===== config.mk =====
export PLATFORM = ihp-sg13g2
export DESIGN_NAME = sysarr_input_fifo_bank
export DESIGN_NICKNAME = d
export VERILOG_FILES = /design/src/rtl/sysarr_input_fifo_bank.sv
export SDC_FILE = /design/constraint.sdc
export NUM_CORES = 1
export LEC_CHECK = 0
export BUFFER_PORTS_ARGS = -buffer_cell sg13g2_buf_1
export CAP_MARGIN = 20
export CORE_UTILIZATION = 53
export DETAILED_ROUTE_END_ITERATION = 8
export HOLD_SLACK_MARGIN = 0.1
export PLACE_DENSITY = 0.9
export SLEW_MARGIN = 25
export SYNTH_ARGS = -nofsm -noshare
export SYNTH_HDL_FRONTEND = slang
export SYNTH_SLANG_ARGS = --single-unit

===== constraint.sdc =====
create_clock -name CLK -period 1.2 [get_ports CLK]
set_input_delay 0.06 -clock CLK [delete_from_list [all_inputs] [get_ports CLK]]
set_output_delay 0.06 -clock CLK [all_outputs]
set_load 0.02 [all_outputs]

===== src/rtl/sysarr_input_fifo_bank.sv =====
// Per-row input staging FIFOs feeding the systolic array: one lockstep push of a whole row, independent per-row pops.
// Optional head_zero output (sparsity hint) is enabled by defining SYSARR_IN_FIFO_ZERO_FLAG_EN.
module sysarr_input_fifo_bank #(
    parameter int N     = 4,
    parameter int DW    = 16,
    parameter int DEPTH = 4
) (
    input  logic            CLK,
    input  logic            nRST,
    input  logic            input_en,
    input  logic [N*DW-1:0] row_in,
    input  logic            clear,
    input  logic [N-1:0]    in_fifo_shift,
    output logic [N*DW-1:0] row_out,
    output logic [N-1:0]    row_valid,
    output logic [N-1:0]    fifo_full,
    output logic            all_space,
`ifdef SYSARR_IN_FIFO_ZERO_FLAG_EN
    output logic [N-1:0]    head_zero,
`endif
    output logic            ovf_err,
    output logic            udf_err
);

    localparam int PW = (DEPTH > 1) ? $clog2(DEPTH) : 1;
    localparam int CW = $clog2(DEPTH + 1);

    // Handshake: the producer offers a row with input_en; it is taken on the edge only if all_space
    // was high before that edge. Row i's consumer sees row_valid[i]/row_out[i] and takes the head word
    // by raising in_fifo_shift[i]; a shift without row_valid is an error, not a stall.
    logic         push_ok;
    logic         push_drop;
    logic [N-1:0] pop_ok;
    logic [N-1:0] pop_bad;

    assign push_ok   = input_en && all_space && !clear;
    assign push_drop = input_en && !all_space && !clear;
    assign pop_ok    = in_fifo_shift & row_valid & {N{!clear}};
    assign pop_bad   = in_fifo_shift & ~row_valid & {N{!clear}};
    assign all_space = ~|fifo_full;

    for (genvar g = 0; g < N; g++) begin : g_row
        logic [DW-1:0] mem [DEPTH];
        logic [PW-1:0] wr_ptr;
        logic [PW-1:0] rd_ptr;
        logic [CW-1:0] count;

        assign row_valid[g] = (count != '0);
        assign fifo_full[g] = (count == CW'(DEPTH));
        assign row_out[g*DW +: DW] = row_valid[g] ? mem[rd_ptr] : '0;
`ifdef SYSARR_IN_FIFO_ZERO_FLAG_EN
        assign head_zero[g] = row_valid[g] && (mem[rd_ptr] == '0);
`endif

        always_ff @(posedge CLK or negedge nRST) begin
            if (!nRST) begin
                wr_ptr <= '0;
                rd_ptr <= '0;
                count  <= '0;
            end else if (clear) begin
                wr_ptr <= '0;
                rd_ptr <= '0;
                count  <= '0;
            end else begin
                if (push_ok)   wr_ptr <= wr_ptr + PW'(1);
                if (pop_ok[g]) rd_ptr <= rd_ptr + PW'(1);
                case ({push_ok, pop_ok[g]})
                    2'b10:   count <= count + CW'(1);
                    2'b01:   count <= count - CW'(1);
                    default: count <= count;
                endcase
            end
        end

        // Storage is not reset: row_out is masked by row_valid, so stale words never escape.
        always_ff @(posedge CLK) begin
            if (push_ok) mem[wr_ptr] <= row_in[g*DW +: DW];
        end
    end

    always_ff @(posedge CLK or negedge nRST) begin
        if (!nRST) begin
            ovf_err <= 1'b0;
            udf_err <= 1'b0;
        end else begin
            if (push_drop)  ovf_err <= 1'b1;
            if (|pop_bad)   udf_err <= 1'b1;
        end
    end

endmodule

==> summary.txt, run 1 <==
Drt pass-1 iters: 6
Initial antenna violation count: 0
Synth Cell Area: 24400 um^2
Core area: 45300 um^2
Final RePlAce weighted congestion: 0.495
Failing checks: setup timing
Power Total: 30.0 mW
Crit. End Element: flip-flop
Most common cell after layout, fill and taps aside: dfrbpq_1
Setup tns final: -12.20 ns
Drt drc: 0
Diodes inserted: 0
Fin crit period: 1.29 ns
Antenna Nets Post-Route: 0
RSZ-0062 raised after global routing: true
Drt total wl: 44300 um
Layout Cells excl Fill: 1501
Total number of H-tree levels: 3
Max-Slew Margin vs Limit: 90.1%
Buffers & Inverters on Critical Path: 3
Ys Warns: 1
Worst VDD drop: 0.0110 V
Synth Flop Type: dfrbpq_1
Fill count: 1736
Total grt overflow: 0
PD cells: 921 nW/um^2
Status: complete, but fails checks
Largest net degree at the start of global routing: 9
Max-cap violation count: 0
Final #Nets: 1570
Metal2 usage: 24.8%
CTS tree: done
DR vias: 8456
Metal3 wire len: 17200 um
GR Util All Layers: 9.23%
Final hold slack: 0.163 ns
Sequential share of the synthesized area: 57.4%
Routed len/inst: 29.5 um
CTS buffer count: 45
Hpwl dp: 31500 um
Max-fanout violation count: 0
PortBufs: 146
CTS Buffer Depth: 3
TAP cells: 0
Via/cell ratio: 5.63
Pleak: 1120 nW
Number of hold violations in the final report: 0
Area Overhead vs Synth: 33.6%
Design Area, Final: 32600 um^2
Initial DRC Count: 388
Metal2 Wirelength: 26600 um
FP Rows: 56
Global-route wire length before repair: 67800 um
Synth cell types: 32
Startpoint types: flip-flop
Crit Path Category: reg -> reg
Pre-CTS setup slack: -0.102 ns
Initial Util: 53.8%
Clk sinks: 286
Critical path required time: 1.39 ns
Placed cells: 1349
Root Buffer: buf_8
Worst path cell trace: nor2_2, a22oi_1, and3_2, buf_8, nand3_1, buf_4, buf_8, mux2_1
CP max FO: 8
Crit-path slowest cell: and3_2
Mapped Cells: 894
Clock skew: 0.00941 ns
Tcrit/Tclk final: 108%
Io pins: 147
Actual slew at the worst max-slew pin: 0.247 ns
Global route hottest layer: Metal2
DIE WIDTH: 250 um
Max incr delay on CP: 0.24 ns
Mean post-synth cell area: 27.3 um^2
Reg clk slew, reported paths: 0.03 ns
Die area: 62300 um^2
Fmax: 0.773 GHz
Synth Register Bits: 286
GR Metal3 Demand/Resource: 13.3%
Endpoints failing setup: 246
Util after Layout: 71.9%
Slew Viols, Final: 0
Worst Hold Class: in -> reg
Metal4 wire length: 511 um
Die Span Y: 250 um
Worst Path Arrival: 1.48 ns
Worst skew pair latency: 0.31 ns
Most frequent cells in the layout: 270 x dfrbpq_1, 260 x mux2_1, 256 x tiehi
Final Worst Setup Slack: -0.0942 ns
GRT Metal4 Usage: 0%
Dpl cell area: 27600 um^2
Vias in the first global route: 9361
CP delay by family, top: simple AND/OR/NAND/NOR gates
Cell mode on critical path: buf_8
Fraction of layout cells with a size suffix above 1: 18.3%
Internal reg-to-reg setup slack: -0.09 ns
==> synthesized netlist by cell type (9+ instances only) <==
library cell / number / area (um^2)
buf_1: 26 / 189
dfrbpq_1: 286 / 14000
mux4_1: 64 / 2440
nand2_1: 9 / 65.3
a21oi_1: 17 / 154
nor2b_1: 79 / 717
xnor2_1: 12 / 174
buf_4: 18 / 261
buf_16: 10 / 454
buf_2: 14 / 127
mux2_1: 260 / 4720
nor2_1: 18 / 131
==> power breakdown <==
group          internal (mW)  switching [mW]
combinational           3.12            1.58
clock                   5.38            2.79
sequential              16.2           0.941
total                   24.7            5.31
==> routing by layer <==
layer,share of wire (%),vias to the layer above
Metal2,60,3877
Metal5,0,-
Metal1,-,4487
Metal4,1.2,0
Metal3,39,92
==> worst reg2reg max path, stage by stage, from the launching register on <==
cell      delay, ns
dfrbpq_2       0.19
nor2_2         0.04
a22oi_1        0.12
and3_2         0.24
buf_8          0.11
nand3_1        0.12
buf_4          0.13
buf_8          0.10
mux2_1         0.13
==> kinds of logic after synthesis <==
family | share of synthesized area [%]
muxes | 29.3
DFF | 57.4
and+or+nand+nor | 5.98
buffers and inverters | 5.01
AOI/OAI and AO/OA | 1.25
xor gates and xnor gates | 0.952
other | 0.0298
==> final cells by class <==
type / instances / area [um^2] / area share, %
inverter: 5 / 29.0 / 0.0891
clock inverter: 1 / 7.26 / 0.0223
multi-input combinational: 527 / 9300 / 28.5
tie: 256 / 1860 / 5.70
sequential: 286 / 14000 / 43.1
clock buffer: 49 / 2030 / 6.22
timing repair buffer: 377 / 5340 / 16.4
==> final timing paths <==
path / to / startpoint / cells after the start
setup / recovery: g_row[0].mem[3][15]$_DFFE_PP_ / g_row[2].count[0]$_DFFE_PN0P_ / 8
min in group asynchronous: g_row[1].count[1]$_DFFE_PN0P_ / nRST / 2
hold reg to reg: ovf_err$_DFFE_PN0P_ / ovf_err$_DFFE_PN0P_ / 1
setup reg to reg: g_row[0].mem[3][15]$_DFFE_PP_ / g_row[2].count[0]$_DFFE_PN0P_ / 8
max in group asynchronous: g_row[0].count[0]$_DFFE_PN0P_ / nRST / 3
hold / removal: g_row[1].rd_ptr[0]$_DFFE_PN0P_ / clear / 3
==> repair_timing <==
item,4_1_cts,5_1_grt
gates resized for setup,108,149
setup endpoints to repair,317,339
endpoints found under the hold margin,265,0
gates cloned,0,0
hold buffers,70,0
pin swaps,10,11
setup buffers,18,18
==> registers in the layout, summed over array words and instances, names as in the netlist <==
register and flops:
g_row.wr_ptr 8, ovf_err 1, udf_err 1, g_row.rd_ptr 8, g_row.count 12, g_row.mem 256
No activity file was read; power rests on OpenSTA's default activity.
==> run 2: changes to the inputs <==
==> constraint.sdc (replaced) <==
create_clock -name CLK -period 1.2 [get_ports CLK]
set_input_delay 0.24 -clock CLK [delete_from_list [all_inputs] [get_ports CLK]]
set_output_delay 0.24 -clock CLK [all_outputs]
set_load 0.02 [all_outputs]
==> summary.txt, run 2 (same netlist as run 1, synthesis figures left out) <==
Cells on worst reg2reg path: 8 (unchanged)
Max-fanout violation count: 0 (unchanged)
Initial antenna violation count: 0 (unchanged)
Max reg flops: 256 (unchanged)
CP max FO: 6 (was 8)
Worst skew pair latency: 0.30 ns (was 0.31 ns)
Internal reg-to-reg setup slack: -0.16 ns (was -0.09 ns)
Actual slew at the worst max-slew pin: 0.246 ns (was 0.247 ns)
Via/cell ratio: 5.85 (was 5.63)
PortBufs: 146 (unchanged)
Routed len/inst: 32.1 um (was 29.5 um)
Final RePlAce weighted congestion: 0.495 (about the same)
Util after Layout: 72.6% (was 71.9%)
Hold path depth: 2 (was 3)
Core area: 45300 um^2 (unchanged)
Pleak: 1130 nW (was 1120 nW)
Worst Hold Class: in -> reg (unchanged)
Status: complete, but fails checks (unchanged)
Io pins: 147 (unchanged)
DR vias: 8413 (was 8456)
Initial Util: 53.8% (unchanged)
RSZ-0062 raised after global routing: true (unchanged)
Number of hold violations in the final report: 0 (unchanged)
Drt drc: 0 (unchanged)
Metal4 wire length: 938 um (was 511 um)
Crit Path Category: reg -> out (was reg -> reg)
Tcrit/Tclk final: 114% (was 108%)
Worst VDD drop: 0.0187 V (was 0.0110 V)
Final hold slack: 0.172 ns (was 0.163 ns)
Max-Slew Margin vs Limit: 90.2% (was 90.1%)
Worst Path Arrival: 1.13 ns (was 1.48 ns)
Fmax: 0.730 GHz (was 0.773 GHz)
DIE WIDTH: 250 um (unchanged)
Area Overhead vs Synth: 34.8% (was 33.6%)
Largest net degree at the start of global routing: 9 (unchanged)
CTS buffer count: 45 (unchanged)
Vias in the first global route: 9233 (was 9361)
Largest Register: g_row.mem (unchanged)
Failing checks: setup timing (unchanged)
Most common cell after layout, fill and taps aside: dfrbpq_1 (unchanged)
Die Span Y: 250 um (unchanged)
FP Rows: 56 (unchanged)
Drt pass-1 iters: 4 (was 6)
Global-route wire length before repair: 67700 um (was 67800 um)
Root Buffer: buf_8 (unchanged)
Slew Viols, Final: 0 (unchanged)
Diodes inserted: 0 (unchanged)
Top flop regs: g_row.mem x256, g_row.count x12 (unchanged)
Hpwl dp: 30900 um (was 31500 um)
TAP cells: 0 (unchanged)
Pre-CTS setup slack: -0.191 ns (was -0.102 ns)
Reg clk slew, reported paths: 0.03 ns (about the same)
Top Metal Used: Metal4 (unchanged)
Antenna Nets Post-Route: 0 (unchanged)
Endpoints failing setup: 326 (was 246)
Initial DRC Count: 421 (was 388)
PD cells: 929 nW/um^2 (was 921 nW/um^2)
Metal3 wire len: 17800 um (was 17200 um)
Final #Nets: 1507 (was 1570)
Startpoint types: flip-flop (unchanged)
Metal2 Wirelength: 27400 um (was 26600 um)
Drt total wl: 46100 um (was 44300 um)
Most frequent cells in the layout: 271 x dfrbpq_1, 260 x mux2_1, 256 x tiehi (was 270 x dfrbpq_1, 260 x mux2_1, 256 x tiehi)
# hold bufs at CTS: 0 (was 70)
Max-cap violation count: 0 (unchanged)
GR Util All Layers: 9.32% (was 9.23%)
Total number of H-tree levels: 3 (unchanged)
Critical path required time: 0.96 ns (was 1.39 ns)
Total grt overflow: 0 (unchanged)
Clock skew: 0.00851 ns (was 0.00941 ns)
CTS Buffer Depth: 3 (unchanged)
CTS tree: done (unchanged)
Fraction of layout cells with a size suffix above 1: 22.9% (was 18.3%)
Die area: 62300 um^2 (unchanged)
Clk sinks: 286 (unchanged)
Final Worst Setup Slack: -0.170 ns (was -0.0942 ns)
Crit. End Element: output port (was flip-flop)
Fin crit period: 1.37 ns (was 1.29 ns)
-- run 2: cell types whose count changed in the layout (fill, tap and decap cells not counted), moves of 3 or more --
cell,change
buf_1,-15
buf_16,+14
buf_2,-33
buf_4,-11
buf_8,+52
dlygate4sd3_1,-70
inv_1,-4
inv_8,+3
nor2b_1,-32
nor2b_2,+32
-- run 2: per-layer routing --
metal | up-vias | track usage, %
Metal5 | - | 0
Metal1 | 4373 | -
Metal3 | 139 | 13.4
Metal4 | 0 | 0.140
Metal2 | 3901 | 24.9
-- run 2: timing repair --
| item | 4_1_cts | 5_1_grt |
|---|---|---|
| pin swaps | 10 | 18 |
| setup buffers | 30 | 20 |
| endpoints found under the setup margin | 315 | 340 |
| gates resized for setup | 261 | 108 |
-- run 2: area by class of cell --
cell class                      instances  area (um^2)
Sequential cell                       286        14000
Fill cell                            1649        12400
Multi-Input combinational cell        527         9400
Timing Repair Buffer                  314         5490
Clock buffer                           49         2030
Tie cell                              256         1860
Inverter                                5         68.9
Clock inverter                          1         7.26
-- run 2: path summary, 6_finish.rpt --
kind                                                       end                           start
worst max-delay path                               row_out[37]  g_row[2].rd_ptr[0]$_DFFE_PN0P_
worst min-delay path              g_row[0].mem[0][9]$_DFFE_PP_                       row_in[9]
worst max register to register    g_row[3].mem[2][7]$_DFFE_PP_   g_row[1].count[1]$_DFFE_PN0P_
worst min register to register             ovf_err$_DFFE_PN0P_             ovf_err$_DFFE_PN0P_
max in group asynchronous       g_row[3].rd_ptr[1]$_DFFE_PN0P_                            nRST
min in group asynchronous        g_row[0].count[2]$_DFFE_PN0P_                            nRST
-- run 2: report_power, final --
group | total, mW | switching, mW | internal, mW
logic | 5.20 | 1.69 | 3.51
registers | 17.2 | 0.964 | 16.2
clock network | 8.19 | 2.82 | 5.38
-- run 2: stage by stage --
stage	cells	instance area, um^2	TNS (ns)	power [mW]
after detailed placement	1340	27700	-24.30	21.1
after floorplan	1149	26300	-0.698	19.9
after global routing	1438	32900	-49.78	31.5
after global placement	1340	27700	-21.89	20.9
after CTS	1420	31900	-28.44	30.0
final	1438	32900	-26.13	30.6
-- run 2: worst max-delay path: stages (launching register included) --
cell,delay (ns)
dfrbpq_2,0.24
buf_8,0.12
mux4_1,0.26
nor2b_2,0.12
buf_8,0.08
==> run 3: changes to the inputs <==
Settings changed: CORE_UTILIZATION 53 to 60, PLACE_DENSITY 0.9 to 0.95.
Clock period 1.2 ns to 1.6 ns, I/O delays scaled along.
==> summary.txt, run 3 (same netlist as run 1, synthesis figures left out) <==
Status: completed (was complete, but fails checks)
Placed cells: 1309 (was 1340)
Worst Hold Class: in -> reg (unchanged)
Hold_sp: row_in[38] (was row_in[9])
Fill count: 1476 (was 1649)
Actual slew at the worst max-slew pin: 0.276 ns (was 0.246 ns)
Crit-path slowest cell: dfrbpq_1 (was mux4_1)
Util after Layout: 74.1% (was 72.6%)
Die Span Y: 237 um (was 250 um)
Max-cap violation count: 0 (unchanged)
Critical path required time: 1.78 ns (was 0.96 ns)
Initial antenna violation count: 0 (unchanged)
Largest Register: g_row.mem (unchanged)
Worst path cell trace: nor2_1, a22oi_1, and3_2, buf_1, nand3b_1, buf_4, buf_2, mux2_1 (was buf_8, mux4_1, nor2b_2, buf_8)
Buffers & Inverters on Critical Path: 3 (was 2)
Dpl cell area: 27000 um^2 (was 27700 um^2)
Drt pass-1 iters: 4 (unchanged)
Sequential cell area: 14000 um^2 (about the same)
Hpwl dp: 30500 um (was 30900 um)
DR vias: 7978 (was 8413)
Max-Slew Margin vs Limit: 89.0% (was 90.2%)
Most common cell after layout, fill and taps aside: dfrbpq_1 (unchanged)
Area of the multi-input gates: 9170 um^2 (was 9400 um^2)
Crit. End Element: flip-flop (was output port)
Worst Path Arrival: 1.70 ns (was 1.13 ns)
CTS tree: done (unchanged)
Largest net degree at the start of global routing: 9 (unchanged)
Startpoint types: flip-flop (unchanged)
Power Total: 21.8 mW (was 30.6 mW)
PD cells: 746 nW/um^2 (was 929 nW/um^2)
CP max FO: 8 (was 6)
CTS buffer count: 45 (unchanged)
Via/cell ratio: 5.83 (was 5.85)
Reg clk slew, reported paths: 0.03 ns (about the same)
RR Endpoint: g_row[3].mem[1][14]$_DFFE_PP_ (was g_row[3].mem[2][7]$_DFFE_PP_)
Hold endpoint: g_row[2].mem[3][6]$_DFFE_PP_ (was g_row[0].mem[0][9]$_DFFE_PP_)
Drt total wl: 41300 um (was 46100 um)
Internal reg-to-reg setup slack: 0.08 ns (was -0.16 ns)
Slew Viols, Final: 0 (unchanged)
Top flop regs: g_row.mem x256, g_row.count x12 (unchanged)
Layout Cells excl Fill: 1369 (was 1438)
CP delay by family, top: buffers and inverters (was multiplexers)
Fraction of layout cells with a size suffix above 1: 8.77% (was 22.9%)
Setup tns final: 0 ns (was -26.13 ns)
Initial DRC Count: 358 (was 421)
Hold path depth: 2 (unchanged)
PortBufs: 146 (unchanged)
Crit Path Category: reg -> reg (was reg -> out)
Diodes inserted: 0 (unchanged)
Final hold slack: 0.248 ns (was 0.172 ns)
TAP cells: 0 (unchanged)
GR Util All Layers: 9.61% (was 9.32%)
Area Overhead vs Synth: 20.0% (was 34.8%)
Most frequent cells in the layout: 279 x dfrbpq_1, 260 x mux2_1, 256 x tiehi (was 271 x dfrbpq_1, 260 x mux2_1, 256 x tiehi)
Pre-CTS setup slack: 0.0283 ns (was -0.191 ns)
Total number of H-tree levels: 3 (unchanged)
Core area: 39500 um^2 (was 45300 um^2)
Worst VDD drop: 0.00948 V (was 0.0187 V)
Initial Util: 61.7% (was 53.8%)
Pleak: 884 nW (was 1130 nW)
Root Buffer: buf_8 (unchanged)
Clock skew: 0.0101 ns (was 0.00851 ns)
Fin crit period: 1.52 ns
Io pins: 147 (unchanged)
Final #Nets: 1438 (was 1507)
Clk sinks: 286 (unchanged)
Cells on worst reg2reg path: 8 (unchanged)
Design Area, Final: 29300 um^2 (was 32900 um^2)
Max incr delay on CP: 0.23 ns (was 0.26 ns)
Number of hold violations in the final report: 0 (unchanged)
Die area: 56000 um^2 (was 62300 um^2)
DIE WIDTH: 237 um (was 250 um)
CTS Buffer Depth: 3 (unchanged)
Max reg flops: 256 (unchanged)
Endpoints failing setup: 0 (was 326)
Tcrit/Tclk final: 95.0%
Fmax: 0.658 GHz
Antenna Nets Post-Route: 0 (unchanged)
Final Worst Setup Slack: 0.0808 ns (was -0.170 ns)
Total grt overflow: 0 (unchanged)
FP Rows: 52 (was 56)
Routed len/inst: 30.2 um (was 32.1 um)
Drt drc: 0 (unchanged)
Max-fanout violation count: 0 (unchanged)
Vias in the first global route: 8663 (was 9233)
Global-route wire length before repair: 63200 um (was 67700 um)
Final RePlAce weighted congestion: 0.508 (was 0.495)
# hold bufs at CTS: 0 (unchanged)
FF-to-FF Start: g_row[2].count[0]$_DFFE_PN0P_ (was g_row[1].count[1]$_DFFE_PN0P_)
Worst skew pair latency: 0.31 ns (was 0.30 ns)
==> run 3: changes by cell type in the layout (fill, tap and decap cells not counted), sizes merged <==
cell  previous run  this run
buf            363       294
==> run 3: report_power, final <==
| part | total, mW | internal (mW) | switching [mW] |
|---|---|---|---|
| clock | 6.10 | 4.03 | 2.07 |
| combinational | 2.91 | 1.85 | 1.06 |
| sequential | 12.8 | 12.1 | 0.695 |
==> run 3: how the worst max path moves through the flow <==
stage,start,endpoint,slack [ns],cells past startpoint
finish,g_row[2].count[0]$_DFFE_PN0P_,g_row[3].mem[1][14]$_DFFE_PP_,0.08,8
global route,g_row[2].count[2]$_DFFE_PN0P_,row_out[42],-0.003,6
CTS,g_row[2].count[0]$_DFFE_PN0P_,g_row[3].mem[3][6]$_DFFE_PP_,0.002,7
detailed placement,g_row[2].count[0]$_DFFE_PN0P_,g_row[3].mem[3][14]$_DFFE_PP_,0.03,7
global placement,input_en,g_row[3].mem[1][5]$_DFFE_PP_,0.08,7
floorplan,g_row[0].rd_ptr[0]$_DFFE_PN0P_,row_out[10],0.32,4
==> run 3: worst register-to-register path, stage delays in order (launching register included) <==
cell and delay [ns]:
dfrbpq_1 0.23, nor2_1 0.08, a22oi_1 0.18, and3_2 0.20
buf_1 0.15, nand3b_1 0.12, buf_4 0.10, buf_2 0.16
mux2_1 0.17
==> run 3: cell type report <==
cell class / instances / share of cell area [%]
clock buffers: 49 / 6.92
tie cells: 256 / 6.35
multi-input cells: 527 / 31.3
repair buffers: 245 / 7.38
inverters: 5 / 0.0930
flip-flops and latches: 286 / 47.9
clock inverters: 1 / 0.0248
==> run 3: repair_timing <==
| action | in CTS | in global routing |
|---|---|---|
| setup buffers | 0 | 10 |
| endpoints found under the setup margin | 59 | 190 |
| pin swaps | 1 | 5 |
| gates cloned | 0 | 0 |
| gates resized for setup | 10 | 13 |
==> run 3: routing by layer <==
layer | share of wire (%) | vias up | routed length (um) | global-route usage, %
Metal3 | 41 | 97 | 17000 | 14.2
Metal4 | 1.5 | 0 | 624 | 0
Metal2 | 57 | 3664 | 23700 | 25.3
Metal1 | - | 4217 | - | -
Metal5 | 0 | - | 0 | 0
